$ cat src/rtl/uart_pkg.sv
// Shared UART definitions: parity modes, frame state encoding and baud rounding.
// The receiver imports this too, so both ends of a link round the bit period identically.
package uart_pkg;

    localparam int PARITY_NONE = 32'sd0;
    localparam int PARITY_ODD  = 32'sd1;
    localparam int PARITY_EVEN = 32'sd2;

    typedef enum logic [2:0] {
        ST_IDLE   = 3'd0,
        ST_START  = 3'd1,
        ST_DATA   = 3'd2,
        ST_PARITY = 3'd3,
        ST_STOP   = 3'd4
    } uart_state_e;

    // Rounded to nearest so the per-bit error stays within half a clock.
    function automatic int clks_per_bit(input int clk_freq, input int baud);
        return (clk_freq + baud / 32'sd2) / baud;
    endfunction

    function automatic logic parity_bit(input logic [7:0] dat, input logic odd);
        return odd ? ~(^dat) : (^dat);
    endfunction

endpackage

$ cat src/rtl/uart_baud_cnt.sv
// Modulo-CLKS_PER_BIT bit-period counter; o_bit_end marks the last cycle of each bit.
// Wraps on its own so consecutive bits never accumulate drift.
module uart_baud_cnt #(
    parameter int CLKS_PER_BIT = 10
) (
    input  logic i_clk,
    input  logic i_rst_n,
    input  logic i_clr,
    output logic o_bit_end
);

    localparam int            CW   = $clog2(CLKS_PER_BIT);
    localparam logic [CW-1:0] LAST = CW'(CLKS_PER_BIT - 32'sd1);

    logic [CW-1:0] cnt_r;

    // Count cycles within the current bit, restarting on clear or at the last cycle.
    always_ff @(posedge i_clk or negedge i_rst_n) begin
        if (!i_rst_n) begin
            cnt_r <= '0;
        end else if (i_clr || (cnt_r == LAST)) begin
            cnt_r <= '0;
        end else begin
            cnt_r <= cnt_r + CW'(1);
        end
    end

    assign o_bit_end = (cnt_r == LAST);

endmodule

$ cat src/rtl/simple_uart_transmitter.sv
// UART transmitter: valid/ready byte input, one-byte holding register, 8 data bits LSB-first,
// optional parity and 1 or 2 stop bits; back-to-back frames leave no idle gap.
module simple_uart_transmitter
    import uart_pkg::*;
#(
    parameter int CLK_FREQ  = 250_000_000,
    parameter int BAUD_RATE = 115_200,
    parameter int PARITY    = 0,
    parameter int STOP_BITS = 1
) (
    input  logic       i_clk,
    input  logic       i_rst_n,
    input  logic [7:0] i_dat,
    input  logic       i_dat_vld,
    output logic       o_dat_rdy,
    output logic       o_tx,
    output logic       o_busy
);

    localparam int CLKS_PER_BIT = clks_per_bit(CLK_FREQ, BAUD_RATE);

    if ((CLKS_PER_BIT < 32'sd2) || ((STOP_BITS != 32'sd1) && (STOP_BITS != 32'sd2))) begin : g_param_check
        $error("simple_uart_transmitter: CLKS_PER_BIT must be >= 2 and STOP_BITS 1 or 2");
    end

    uart_state_e state_r;
    logic        tx_r;
    logic [7:0]  shift_r;
    logic [2:0]  bit_idx_r;
    logic        stop_idx_r;
    logic        par_r;
    logic [7:0]  hold_dat_r;
    logic        hold_full_r;

    logic        accept_s;
    logic        load_s;
    logic        last_stop_s;
    logic        bit_end_s;
    logic        clr_s;

    // Counter is parked at zero while idle so a new start bit always gets a full period.
    assign clr_s = (state_r == ST_IDLE);

    uart_baud_cnt #(
        .CLKS_PER_BIT(CLKS_PER_BIT)
    ) u_baud_cnt (
        .i_clk     (i_clk),
        .i_rst_n   (i_rst_n),
        .i_clr     (clr_s),
        .o_bit_end (bit_end_s)
    );

    // Handshake acceptance and the decision to pull the held byte into the shifter.
    always_comb begin
        accept_s    = i_dat_vld & ~hold_full_r;
        last_stop_s = (STOP_BITS == 32'sd1) ? 1'b1 : stop_idx_r;
        if (state_r == ST_IDLE) begin
            load_s = hold_full_r;
        end else if (state_r == ST_STOP) begin
            load_s = hold_full_r & bit_end_s & last_stop_s;
        end else begin
            load_s = 1'b0;
        end
    end

    // Frame FSM plus holding register; accept and load cannot coincide since accept needs it empty.
    always_ff @(posedge i_clk or negedge i_rst_n) begin
        if (!i_rst_n) begin
            state_r     <= ST_IDLE;
            tx_r        <= 1'b1;
            shift_r     <= 8'h00;
            bit_idx_r   <= 3'd0;
            stop_idx_r  <= 1'b0;
            par_r       <= 1'b0;
            hold_dat_r  <= 8'h00;
            hold_full_r <= 1'b0;
        end else begin
            if (accept_s) begin
                hold_dat_r  <= i_dat;
                hold_full_r <= 1'b1;
            end else if (load_s) begin
                hold_full_r <= 1'b0;
            end

            if (load_s) begin
                shift_r <= hold_dat_r;
                par_r   <= parity_bit(hold_dat_r, (PARITY == PARITY_ODD));
                tx_r    <= 1'b0;
                state_r <= ST_START;
            end else begin
                case (state_r)
                    ST_IDLE: begin
                        tx_r <= 1'b1;
                    end
                    ST_START: begin
                        if (bit_end_s) begin
                            tx_r      <= shift_r[0];
                            bit_idx_r <= 3'd0;
                            state_r   <= ST_DATA;
                        end
                    end
                    ST_DATA: begin
                        if (bit_end_s) begin
                            if (bit_idx_r == 3'd7) begin
                                if (PARITY != PARITY_NONE) begin
                                    tx_r    <= par_r;
                                    state_r <= ST_PARITY;
                                end else begin
                                    tx_r       <= 1'b1;
                                    stop_idx_r <= 1'b0;
                                    state_r    <= ST_STOP;
                                end
                            end else begin
                                shift_r   <= {1'b0, shift_r[7:1]};
                                tx_r      <= shift_r[1];
                                bit_idx_r <= bit_idx_r + 3'd1;
                            end
                        end
                    end
                    ST_PARITY: begin
                        if (bit_end_s) begin
                            tx_r       <= 1'b1;
                            stop_idx_r <= 1'b0;
                            state_r    <= ST_STOP;
                        end
                    end
                    ST_STOP: begin
                        if (bit_end_s) begin
                            if (last_stop_s) begin
                                tx_r    <= 1'b1;
                                state_r <= ST_IDLE;
                            end else begin
                                stop_idx_r <= 1'b1;
                            end
                        end
                    end
                    default: begin
                        tx_r    <= 1'b1;
                        state_r <= ST_IDLE;
                    end
                endcase
            end
        end
    end

    assign o_tx      = tx_r;
    assign o_dat_rdy = ~hold_full_r;
    assign o_busy    = (state_r != ST_IDLE) | hold_full_r;

endmodule

$ cat config.mk
export PLATFORM = ihp-sg13g2
export DESIGN_NAME = simple_uart_transmitter
export DESIGN_NICKNAME = d
export VERILOG_FILES = /design/src/rtl/uart_pkg.sv /design/src/rtl/uart_baud_cnt.sv /design/src/rtl/simple_uart_transmitter.sv
export SDC_FILE = /design/constraint.sdc
export NUM_CORES = 1
export LEC_CHECK = 0
export BUFFER_PORTS_ARGS = -buffer_cell sg13g2_buf_2
export CORE_MARGIN = 22
export CORE_UTILIZATION = 50
export CTS_CLUSTER_DIAMETER = 30
export CTS_CLUSTER_SIZE = 6
export DETAILED_ROUTE_END_ITERATION = 7
export GPL_TIMING_DRIVEN = 0
export PLACE_DENSITY = 0.76
export SYNTH_ARGS = -nofsm -noshare
export SYNTH_HDL_FRONTEND = slang
export SYNTH_SLANG_ARGS = --single-unit
$ cat constraint.sdc
create_clock -name i_clk -period 1.31 [get_ports i_clk]
set_input_delay 0.131 -clock i_clk [delete_from_list [all_inputs] [get_ports i_clk]]
set_output_delay 0.131 -clock i_clk [all_outputs]
set_load 0.01 [all_outputs]
# == Word level (Yosys, flattened, before mapping) ==
# Cells that the tools add are included.
# classes
addsub,2
n_eq_ne,17
n_mux,25
n_bitwise,5
n_reduce_logical,12
# op_table
cell,n
$mux W8,4
$mux W3,8
$ne A3 B3 Y1 const B,5
$pmux W3 S5,1
$add A12 B1 Y12 const B,1
$eq A12 B12 Y1 const B,1
$mux W12,1
$ne A2 B2 Y1 const B,5
$mux W1,9
$reduce_bool A2 Y1,4
$eq A3 B2 Y1 const B,2
$eq A3 B3 Y1 const B,2
$pmux W3 S2,1
$reduce_and A3 Y1,2
$reduce_and A6 Y1,1
$reduce_and A5 Y1,1
$add A3 B1 Y3 const B,1
$eq A3 B1 Y1 const B,1
$logic_not A3 Y1,1
$ne A3 B1 Y1 const B,1
$pmux W1 S3,1
$reduce_bool A3 Y1,1
$and A1 B1 Y1,2
$not A1 Y1,2
other kinds (3),3
# totals
reg_bits,36
inputBits,11
out_inout_bits,3

# == Logic depth before layout (Yosys ltp) ==
# Gate-level depths: netlist (run 1).
# depth
ltp_word,6
mapped_depth,6

# == Modules after synthesis ==
# A second synthesis (run 1) with hierarchy kept.
# unflattened
cells_unflattened,162
hier_area_um2,3135.3
# modules_own_cells
module,instances,cells_each,area_per_inst_um2,seq_area_each_um2
simple_uart_transmitter,1,104,2070.2,1175.7
uart_baud_cnt,1,58,1065.1,587.9

# == Worst setup path before layout (run 1) ==
# Ideal clock, no wire load.
# synth_timing
path_kind,flip-flop to flip-flop
start,register u_baud_cnt.cnt_r[4]
end,register shift_r[1]
setup_ps,122
arrival_ps,1138
setup_slack_ps,51
stages_incl_launch_ff,7
n_path_buf,1
path_cell_list,dfrbpq_1 -> nand4_1 -> nor4_1 -> and4_1 -> buf_2 -> mux2_1 -> mux2_1
# synth_between
elab_chain_len,6
elab_cells_between_ends,9
cone_classes,eq/ne (2); mux (3); bitwise (1); reduce/logical (3)
# synth_lines
item,line,text
start: declaration,uart_baud_cnt.sv:15,logic [CW-1:0] cnt_r;
start signal: assignment,uart_baud_cnt.sv:24,cnt_r <= cnt_r + CW'(1);
$eq A12 B12 Y1 *,uart_baud_cnt.sv:28,assign o_bit_end = (cnt_r == LAST);
$and A1 B1 Y1,simple_uart_transmitter.sv:60,load_s = hold_full_r & bit_end_s & last_stop_s;
$mux W1,simple_uart_transmitter.sv:59,end else if (state_r == ST_STOP) begin
$mux W1,simple_uart_transmitter.sv:57,if (state_r == ST_IDLE) begin
$ne A2 B2 Y1 (no source line) / $reduce_bool A2 Y1 (equally long branches),-,
$reduce_and A3 Y1 (no source line),-,
end signal: assignment,simple_uart_transmitter.sv:86,shift_r <= hold_dat_r;
end signal: assignment,simple_uart_transmitter.sv:114,"shift_r <= {1'b0, shift_r[7:1]};"
end: declaration,simple_uart_transmitter.sv:28,logic [7:0] shift_r;
# Every way passes the cells marked *; elsewhere a longest branch is shown, timed or not.
# A chain may end at the register's enable or synchronous reset.

# == Worst setup path after layout (run 1) ==
# Same ends and word-level chain as after synthesis.

==> results of run 1 <==
==> per-layer routing <==
layer / vias to the layer above / share of wire, % / wire length [µm] / GRT usage, %
Metal3: 43 / 38 / 2040 / 6.76
Metal2: 625 / 58 / 3130 / 14.7
Metal1: 677 / - / - / -
Metal5: - / 0 / 0 / 0
Metal4: 0 / 4.4 / 239 / 0.215
==> worst paths after layout <==
kind | slack, ns | depth (start not counted) | end
min in group asynchronous | 0.23 | 2 | u_baud_cnt.cnt_r[1]
hold reg to reg | 0.29 | 1 | u_baud_cnt.cnt_r[0]
hold / removal | 0.1 | 2 | hold_dat_r[0]
setup / recovery | 0.04 | 7 | shift_r[1]
setup reg to reg | 0.04 | 7 | shift_r[1]
max in group asynchronous | 0.74 | 3 | hold_dat_r[2]
==> state kept, by name (all words and copies together) (netlist names) <==
signal / cells
o_tx: 1
hold_dat_r: 8
shift_r: 8
bit_idx_r: 3
state_r: 3
hold_full_r: 1
u_baud_cnt.cnt_r: 12
==> repair_timing <==
item,4_1_cts,5_1_grt
pin swaps,4,4
gates resized for setup,9,6
setup buffers,8,7
setup endpoints to repair,18,19
endpoints found under the hold margin,0,0
==> logic make-up (layout without fill, tap and decap cells) <==
group,Yosys count,count (layout),share of synthesized area (%)
and+or+nand+nor,63,63,17.4
muxes,20,20,11.7
buffers and inverters,14,62,2.86
xor gates and xnor gates,12,12,5.61
DFF,36,36,56.8
AOI/OAI and AO/OA,18,18,5.67
==> power by group through the flow <==
stage	Sequential (µW)	Clock, µW	Combinational (µW)
after floorplan	1530	0	28.9
final	1520	515	62.7
after CTS	1520	526	63.4
after global routing	1520	568	68.0
after detailed placement	1540	0	63.1
after global placement	1540	0	53.6
==> cells in the mapped netlist (all sizes together), types with 5 or more instances <==
cell type / instances / share of area, %
inv: 11 / 2.1
nor2b: 5 / 1.5
nand2: 8 / 1.9
nand3: 6 / 1.8
mux2: 20 / 12
nor3: 5 / 1.5
nor2: 23 / 5.4
dfrbpq: 36 / 57
nand2b: 5 / 1.5
xor2: 6 / 2.8
xnor2: 6 / 2.8
o21ai: 11 / 3.2
==> worst register-to-register path, stage delays in order (launching register included) <==
cell,delay (ns)
dfrbpq_2,0.19
nand4_1,0.13
buf_2,0.11
nor4_2,0.11
and4_2,0.23
buf_8,0.10
mux2_1,0.17
mux2_1,0.12
==> through the flow <==
step / instance area, µm² / TNS, ns / worst slack, ns / hold WS (ns) / util (%)
floorplan: 3100 / 0 / 0.0507 / 0.228 / -
global placement: 3220 / -1.33 / -0.158 / 0.275 / 54.5
detailed placement: 3280 / -3.72 / -0.325 / 0.298 / 55.5
CTS: 3530 / 0 / 0.00882 / 0.0861 / 59.7
global route: 3600 / -0.0817 / -0.0386 / 0.0753 / 60.8
finish: 3600 / 0 / 0.0361 / 0.0973 / 60.8
==> layout make-up <==
| type | instances | area, µm² | area share (%) |
|---|---|---|---|
| Buffer | 2 | 14.5 | 0.404 |
| Clock buffer | 9 | 131 | 3.63 |
| Clock inverter | 4 | 21.8 | 0.605 |
| Inverter | 11 | 65.3 | 1.82 |
| Multi-Input combinational cell | 113 | 1290 | 35.8 |
| Sequential cell | 36 | 1770 | 49.2 |
| Timing Repair Buffer | 36 | 307 | 8.53 |
==> impl_metrics.py, run 1 <==
metrics = {
    "power_and_ir_drop": {
        "p_per_area_mw_per_mm2": 584,
        "max-vdd-ir-drop_mv": 4.25,
        "p_clk_share_pct": 24.5,
        "switchingPower_uw": 298,
        "pwr-share-seq_pct": 72.5,
        "switching_share_pct": 14.2,
        "power.leakage_uw": 0.164,
        "p_int_uw": 1800,
        "finalPower_uw": 2100,
        "p_comb_share_pct": 3.0,
    },
    "setup_path": {
        "cp.arrival_ns": 1.38,
        "path_cells": "nand4_1 > buf_2 > nor4_2 > and4_2 > buf_8 > mux2_1 > mux2_1",
        "critPathLaunchType": "flop",
        "cp.required_ns": 1.42,
        "crit_buf_inv": 2,
        "worstReg2RegStart": "u_baud_cnt.cnt_r[4]",
        "critical_path.top_delay_family": "simple AND/OR/NAND/NOR gates",
        "worstSetupStartpoint": "u_baud_cnt.cnt_r[4]",
        "cpMaxStageDelayCell": "and4_2",
        "end_kind": "flop",
        "path_max_fanout": 8,
        "criticalPathCategory": "reg2reg",
        "slowest_delay_ns": 0.23,
        "crit_top_cell": "mux2_1",
    },
    "floorplanning": {
        "core-area_mm2": 0.00591,
        "nWellTaps": 0,
        "dieArea_mm2": 0.0151,
        "die_h_um": 123,
        "die_w_um": 123,
        "start_util_pct": 52.5,
        "rows": 20,
        "ios": 14,
    },
    "sta": {
        "final.setup_skew_ns": 0.00605,
        "period_share_pct": 97.2,
        "fanout_violations": 0,
        "finalSetupViolCount": 0,
        "relSlewSlack_pct": 81.4,
        "worst_slew_pin_slew_ns": 0.465,
        "slew_violations": 0,
        "rsz0062_at_grt": "yes",
        "fmax_mhz": 785,
        "finalHoldViolCount": 0,
        "fin_crit_ns": 1.27,
    },
    "finish": {
        "syn2layout_area_growth_pct": 15.8,
        "final_common_cell": "dfrbpq_1",
        "final_cell_mix": "dfrbpq_1 (32), nor2_1 (22), buf_1 (21)",
        "layoutNonFillerInstCount": 211,
        "drive_above_1_share_pct": 18.0,
        "layout.nets": 220,
        "fill_cells": 302,
        "insertedDiodeCount": 0,
    },
    "clock_tree": {
        "cts_tree": "done",
        "path_clk_slew_ns": 0.04,
        "cts_inserted_buffers": 9,
        "clock_latency_ns": 0.22,
        "cts-root-buf": "buf_4",
        "hold_buffers": 0,
        "cts_sinks": 36,
        "cts.path.max_buffers": 2,
        "htree_levels": 3,
    },
    "grt": {
        "grt_use_total_pct": 5.16,
        "grt_max_degree": 9,
        "antenna_found_initial": 0,
        "grt_pass1_vias": 1338,
        "grt.overflow.total": 0,
        "grt_first_pass_wirelength_mm": 8.59,
    },
    "place": {
        "dpl.cell_count": 184,
        "hpwl_mm": 3.84,
        "place_congestion": 0.489,
        "io_buffers": 13,
    },
    "logic_synthesis": {
        "ys_seq_area_share_pct": 56.8,
        "synth_cell_types": 27,
        "netlist_area_mm2": 0.00310,
        "syn_inst": 163,
        "synth_ff_type": "dfrbpq_1",
        "syn_nets": 174,
        "yosys_warnings": 1,
        "avgSynthCellArea_um2": 19.0,
        "synth_seq_cells": 36,
    },
    "outcome": {
        "status": "finished, final reports clean",
    },
    "worst_hold_path": {
        "hp-class": "in2reg",
        "worstHoldStart": "i_dat[0]",
    },
    "detailed_routing": {
        "ant_nets": 0,
        "drc_errors": 0,
        "vias": 1345,
        "drt_iter0_markers": 96,
        "dr.pass1.iters": 4,
        "wire_per_inst_um": 25.6,
        "wl_mm": 5.40,
        "vias_per_cell": 6.37,
    },
    "job": {
        "max-cap-violations": 0,
    },
}
Power figures use the tool's default switching activity.
==> inputs of run 2 (changes only) <==
--- a/config.mk
+++ b/config.mk
@@ -6,13 +6,15 @@
 export NUM_CORES = 1
 export LEC_CHECK = 0
 export BUFFER_PORTS_ARGS = -buffer_cell sg13g2_buf_2
+export CELL_PAD_IN_SITES_DETAIL_PLACEMENT = 1
+export CELL_PAD_IN_SITES_GLOBAL_PLACEMENT = 2
 export CORE_MARGIN = 22
-export CORE_UTILIZATION = 50
+export CORE_UTILIZATION = 37
 export CTS_CLUSTER_DIAMETER = 30
 export CTS_CLUSTER_SIZE = 6
 export DETAILED_ROUTE_END_ITERATION = 7
 export GPL_TIMING_DRIVEN = 0
-export PLACE_DENSITY = 0.76
+export PLACE_DENSITY = 0.78
 export SYNTH_ARGS = -nofsm -noshare
 export SYNTH_HDL_FRONTEND = slang
 export SYNTH_SLANG_ARGS = --single-unit
==> impl_metrics.py, run 2 (same netlist as run 1, synthesis figures left out) <==
metrics = {
    "power_and_ir_drop": {
        "finalPower_uw": 2110,
        "p_int_uw": 1800,
        "max-vdd-ir-drop_mv": 3.68,
        "switching_share_pct": 14.5,
        "pwr-share-seq_pct": 72.2,
        "switchingPower_uw": 307,
        "p_comb_share_pct": 2.9,
        "p_clk_share_pct": 24.9,
        "p_per_area_mw_per_mm2": 578,
        "power.leakage_uw": 0.289,
    },
    "sta": {
        "slew_violations": 0,
        "finalSetupTns_ns": -0.487,
        "worst_slew_pin_slew_ns": 0.504,
        "period_share_pct": 105,
        "finalHoldViolCount": 0,
        "finalSetupViolCount": 9,
        "final.setup_skew_ns": 0.00627,
        "fin_crit_ns": 1.38,
        "rsz0062_at_grt": "yes",
        "relSlewSlack_pct": 79.9,
        "setup_ws_ns": -0.0677,
        "fmax_mhz": 726,
        "fanout_violations": 0,
    },
    "setup_path": {
        "criticalPathCategory": "reg2reg",
        "critical_path.top_delay_family": "buffers and inverters",
        "path_max_fanout": 7,
        "cp.required_ns": 1.42,
        "cp.arrival_ns": 1.48,
        "end_kind": "flop",
        "worstReg2RegStart": "u_baud_cnt.cnt_r[3]",
        "worstSetupStartpoint": "u_baud_cnt.cnt_r[3]",
        "path_cells": "nand4_1 > buf_2 > buf_8 > buf_8 > or4_1 > o21ai_1 > buf_2 > inv_4 > mux2_1",
        "slowest_delay_ns": 0.20,
        "crit_buf_inv": 5,
        "cpMaxStageDelayCell": "dfrbpq_1",
        "critPathLaunchType": "flop",
    },
    "floorplanning": {
        "nWellTaps": 0,
        "core-area_mm2": 0.00827,
        "die_h_um": 136,
        "rows": 24,
        "start_util_pct": 37.5,
        "ios": 14,
        "dieArea_mm2": 0.0184,
        "die_w_um": 136,
    },
    "grt": {
        "grt_pass1_vias": 1343,
        "grt_use_total_pct": 4.47,
        "antenna_found_initial": 0,
        "grt.overflow.total": 0,
        "grt_first_pass_wirelength_mm": 8.64,
        "grt_max_degree": 9,
    },
    "finish": {
        "final_cell_mix": "dfrbpq_1 (32), nor2_1 (22), mux2_1 (20)",
        "drive_above_1_share_pct": 20.9,
        "syn2layout_area_growth_pct": 17.5,
        "stdcell_area_mm2": 0.00365,
        "regMostFlops": "u_baud_cnt.cnt_r",
        "reg_top3": "u_baud_cnt.cnt_r: 12 flops, hold_dat_r: 8 flops, shift_r: 8 flops",
        "layoutNonFillerInstCount": 211,
        "multiInputGateArea_mm2": 0.00130,
        "largest_reg_flops": 12,
        "layout.nets": 220,
        "insertedDiodeCount": 0,
        "final_common_cell": "dfrbpq_1",
        "regArea_mm2": 0.00177,
        "fill_cells": 558,
    },
    "place": {
        "place_congestion": 0.467,
        "post_dp_cell_area_mm2": 0.00327,
        "io_buffers": 13,
        "dpl.cell_count": 183,
        "hpwl_mm": 3.94,
    },
    "clock_tree": {
        "cts.path.max_buffers": 2,
        "path_clk_slew_ns": 0.04,
        "cts_inserted_buffers": 9,
        "htree_levels": 3,
        "cts_sinks": 36,
        "clock_latency_ns": 0.23,
        "cts_tree": "done",
        "cts-root-buf": "buf_4",
    },
    "outcome": {
        "violations": "negative setup slack",
        "status": "finished, violations left",
    },
    "detailed_routing": {
        "wl_metal2_mm": 3.43,
        "vias_per_cell": 5.92,
        "drc_errors": 0,
        "vias": 1250,
        "drt_iter0_markers": 36,
        "ant_nets": 0,
        "dr.pass1.iters": 3,
        "wl_metal3_mm": 2.21,
        "wire_per_inst_um": 26.8,
        "wl_mm": 5.66,
        "dr.max_layer_used": "Metal4",
        "wl_metal4_um": 19,
    },
    "worst_hold_path": {
        "hp-class": "in2reg",
        "worstHoldStart": "i_dat[6]",
    },
    "job": {
        "max-cap-violations": 0,
    },
}
[run 2: metrics by stage]
stage | setup slack [ns] | utilization [%] | hold WS, ns
6_report | -0.0677 | 44.1 | 0.0969
5_1_grt | -0.140 | 44.1 | 0.0750
4_1_cts | 0.00120 | 42.5 | 0.0861
3_5_place_dp | -0.341 | 39.6 | 0.304
3_3_place_gp | -0.207 | 38.9 | 0.278
2_1_floorplan | 0.0507 | - | 0.228
[run 2: final timing paths]
| kind | slack (ns) | depth (start not counted) | end |
|---|---|---|---|
| hold / removal | 0.1 | 2 | hold_dat_r[6] |
| setup reg to reg | -0.07 | 9 | shift_r[3] |
| min in group asynchronous | 0.32 | 2 | u_baud_cnt.cnt_r[2] |
| hold reg to reg | 0.29 | 1 | u_baud_cnt.cnt_r[0] |
| setup / recovery | -0.07 | 9 | shift_r[3] |
| max in group asynchronous | 0.67 | 3 | hold_dat_r[1] |
[run 2: per-layer routing]
layer / global-route usage, % / up-vias
Metal1: - / 677
Metal2: 12.4 / 568
Metal3: 6.31 / 5
Metal4: 0 / 0
Metal5: 0 / -
[run 2: area by class of cell]
| cell class | count | share of cell area (%) |
|---|---|---|
| plain buffers | 3 | 0.646 |
| clock inverters | 4 | 0.597 |
| inverters | 11 | 1.79 |
| clock buffers | 9 | 3.58 |
| flip-flops and latches | 36 | 48.5 |
| multi-input cells | 113 | 35.5 |
| repair buffers | 35 | 9.35 |
[run 2: power by group through the flow]
stage / clock (µW) / sequential [µW] / combinational [µW]
5_1_grt: 582 / 1520 / 67.1
3_5_place_dp: 0 / 1540 / 61.2
2_1_floorplan: 0 / 1530 / 28.9
4_1_cts: 543 / 1520 / 62.0
6_report: 525 / 1520 / 61.6
3_3_place_gp: 0 / 1540 / 54.5
[run 2: timing repair]
item                                    4_1_cts  5_1_grt
endpoints found under the setup margin       21       21
gates resized for setup                       7       13
hold buffers                                  0        0
pin swaps                                     4        7
setup buffers                                 9        6
==> inputs of run 3 (changes only) <==
--- a/config.mk
+++ b/config.mk
@@ -5,6 +5,7 @@
 export SDC_FILE = /design/constraint.sdc
 export NUM_CORES = 1
 export LEC_CHECK = 0
+export ABC_CLOCK_PERIOD_IN_PS = 1310
 export BUFFER_PORTS_ARGS = -buffer_cell sg13g2_buf_2
 export CELL_PAD_IN_SITES_DETAIL_PLACEMENT = 1
 export CELL_PAD_IN_SITES_GLOBAL_PLACEMENT = 2
@@ -14,7 +15,7 @@
 export CTS_CLUSTER_SIZE = 6
 export DETAILED_ROUTE_END_ITERATION = 7
 export GPL_TIMING_DRIVEN = 0
-export PLACE_DENSITY = 0.78
+export PLACE_DENSITY = 0.88
 export SYNTH_ARGS = -nofsm -noshare
 export SYNTH_HDL_FRONTEND = slang
 export SYNTH_SLANG_ARGS = --single-unit
==> impl_metrics.py, run 3 (same netlist as run 1, synthesis figures left out) <==
metrics = {
    "finish": {
        "drive_above_1_share_pct": 17.5,
        "final_common_cell": "dfrbpq_1",
        "reg_top3": "u_baud_cnt.cnt_r: 12 flops, hold_dat_r: 8 flops, shift_r: 8 flops",
        "largest_reg_flops": 12,
        "insertedDiodeCount": 0,
        "final_cell_mix": "dfrbpq_1 (34), nor2_1 (22), mux2_1 (20)",
        "regMostFlops": "u_baud_cnt.cnt_r",
        "stdcell_area_mm2": 0.00355,
        "layout.nets": 215,
        "fill_cells": 563,
        "syn2layout_area_growth_pct": 14.5,
        "layoutNonFillerInstCount": 206,
    },
    "sta": {
        "finalHoldWorstSlack_ns": 0.0943,
        "rsz0062_at_grt": "yes",
        "fin_crit_ns": 1.30,
        "finalHoldViolCount": 0,
        "relSlewSlack_pct": 81.5,
        "period_share_pct": 99.1,
        "setup_ws_ns": 0.0115,
        "worst_slew_pin_slew_ns": 0.465,
        "finalSetupViolCount": 0,
        "fmax_mhz": 770,
        "slew_violations": 0,
        "final.setup_skew_ns": 0.00428,
        "fanout_violations": 0,
    },
    "detailed_routing": {
        "wire_per_inst_um": 26.4,
        "drc_errors": 0,
        "wl_mm": 5.45,
        "vias_per_cell": 5.94,
        "drt_iter0_markers": 84,
        "dr.pass1.iters": 4,
        "vias": 1224,
        "ant_nets": 0,
    },
    "power_and_ir_drop": {
        "switchingPower_uw": 303,
        "p_clk_share_pct": 24.8,
        "power.leakage_uw": 0.294,
        "pwr-share-seq_pct": 72.3,
        "p_comb_share_pct": 3.0,
        "max-vdd-ir-drop_mv": 4.23,
        "p_int_uw": 1800,
        "switching_share_pct": 14.4,
        "p_per_area_mw_per_mm2": 592,
    },
    "clock_tree": {
        "path_clk_slew_ns": 0.04,
        "cts.path.max_buffers": 2,
        "cts_sinks": 36,
        "clock_latency_ns": 0.23,
        "hold_buffers": 0,
        "cts_inserted_buffers": 9,
        "cts-root-buf": "buf_4",
        "htree_levels": 3,
        "cts_tree": "done",
    },
    "setup_path": {
        "cp.required_ns": 1.42,
        "cp.arrival_ns": 1.41,
        "end_kind": "flop",
        "path_max_fanout": 8,
        "criticalPathCategory": "reg2reg",
        "critPathLaunchType": "flop",
    },
    "grt": {
        "grt.overflow.total": 0,
        "grt_pass1_vias": 1354,
        "grt_first_pass_wirelength_mm": 8.74,
        "grt_max_degree": 9,
        "antenna_found_initial": 0,
        "grt_use_total_pct": 4.57,
    },
    "floorplanning": {
        "core-area_mm2": 0.00827,
        "rows": 24,
        "die_h_um": 136,
        "start_util_pct": 37.5,
        "dieArea_mm2": 0.0184,
        "die_w_um": 136,
        "nWellTaps": 0,
        "ios": 14,
    },
    "job": {
        "max-cap-violations": 0,
    },
    "place": {
        "dpl.cell_count": 184,
        "post_dp_cell_area_mm2": 0.00328,
        "io_buffers": 13,
        "place_congestion": 0.463,
        "preCtsSetupSlack_ns": -0.352,
        "hpwl_mm": 3.84,
    },
    "outcome": {
        "status": "finished, final reports clean",
    },
    "worst_hold_path": {
        "hp-class": "in2reg",
    },
}
run 3: changes by cell type in the layout (fill, tap and decap cells not counted), sizes merged:
| cell | before | now |
|---|---|---|
| buf | 47 | 42 |
run 3: layout make-up:
class | count | area [µm²] | share of cell area (%)
plain buffers | 1 | 7.26 | 0.204
clock buffers | 9 | 131 | 3.68
clock inverters | 4 | 21.8 | 0.613
inverters | 11 | 65.3 | 1.84
multi-input cells | 113 | 1280 | 36.1
flip-flops and latches | 36 | 1770 | 49.7
repair buffers | 32 | 278 | 7.81
run 3: critical path: stages, from the launching register on:
cell	delay [ns]
dfrbpq_2	0.20
nand4_1	0.14
buf_1	0.12
nor4_2	0.13
and4_2	0.22
buf_8	0.10
mux2_1	0.16
mux2_1	0.12
run 3: layer usage:
| metal | GRT usage (%) | up-vias | share of wire, % | wire length (µm) |
|---|---|---|---|---|
| Metal4 | 0 | 0 | 0.72 | 39 |
| Metal5 | 0 | - | 0 | 0 |
| Metal2 | 12.6 | 545 | 60 | 3280 |
| Metal1 | - | 667 | - | - |
| Metal3 | 6.48 | 12 | 39 | 2130 |
run 3: path summary, 6_finish.rpt:
path,cells after the start,startpoint,slack [ns],to
worst max-delay path,7,u_baud_cnt.cnt_r[4],0.01,shift_r[5]
worst min-delay path,2,i_dat[2],0.09,hold_dat_r[2]
worst max register to register,7,u_baud_cnt.cnt_r[4],0.01,shift_r[5]
worst min register to register,2,bit_idx_r[2],0.31,bit_idx_r[2]
max in group asynchronous,4,i_rst_n,0.50,shift_r[6]
min in group asynchronous,2,i_rst_n,0.24,shift_r[4]
run 3: stage by stage:
stage | setup TNS, ns | total power (µW) | utilization, %
finish | 0 | 2110 | 43.0
global route | -0.339 | 2170 | 43.0
CTS | 0 | 2120 | 42.6
detailed placement | -4.99 | 1600 | 39.6
global placement | -2.58 | 1590 | 38.9
floorplan | 0 | 1560 | -
run 3: timing repair:
| action | in CTS | in global routing |
|---|---|---|
| pin swaps | 7 | 5 |
| resized for setup | 8 | 5 |
| setup endpoints to repair | 22 | 21 |
| setup buffers | 8 | 3 |
run 3: power by group through the flow:
stage          combinational, µW  clock, µW  sequential (µW)
3_3_place_gp                55.5          0             1540
5_1_grt                     69.2        581             1520
6_report                    62.2        522             1520
3_5_place_dp                62.0          0             1540
4_1_cts                     63.3        538             1520
2_1_floorplan               28.9          0             1530
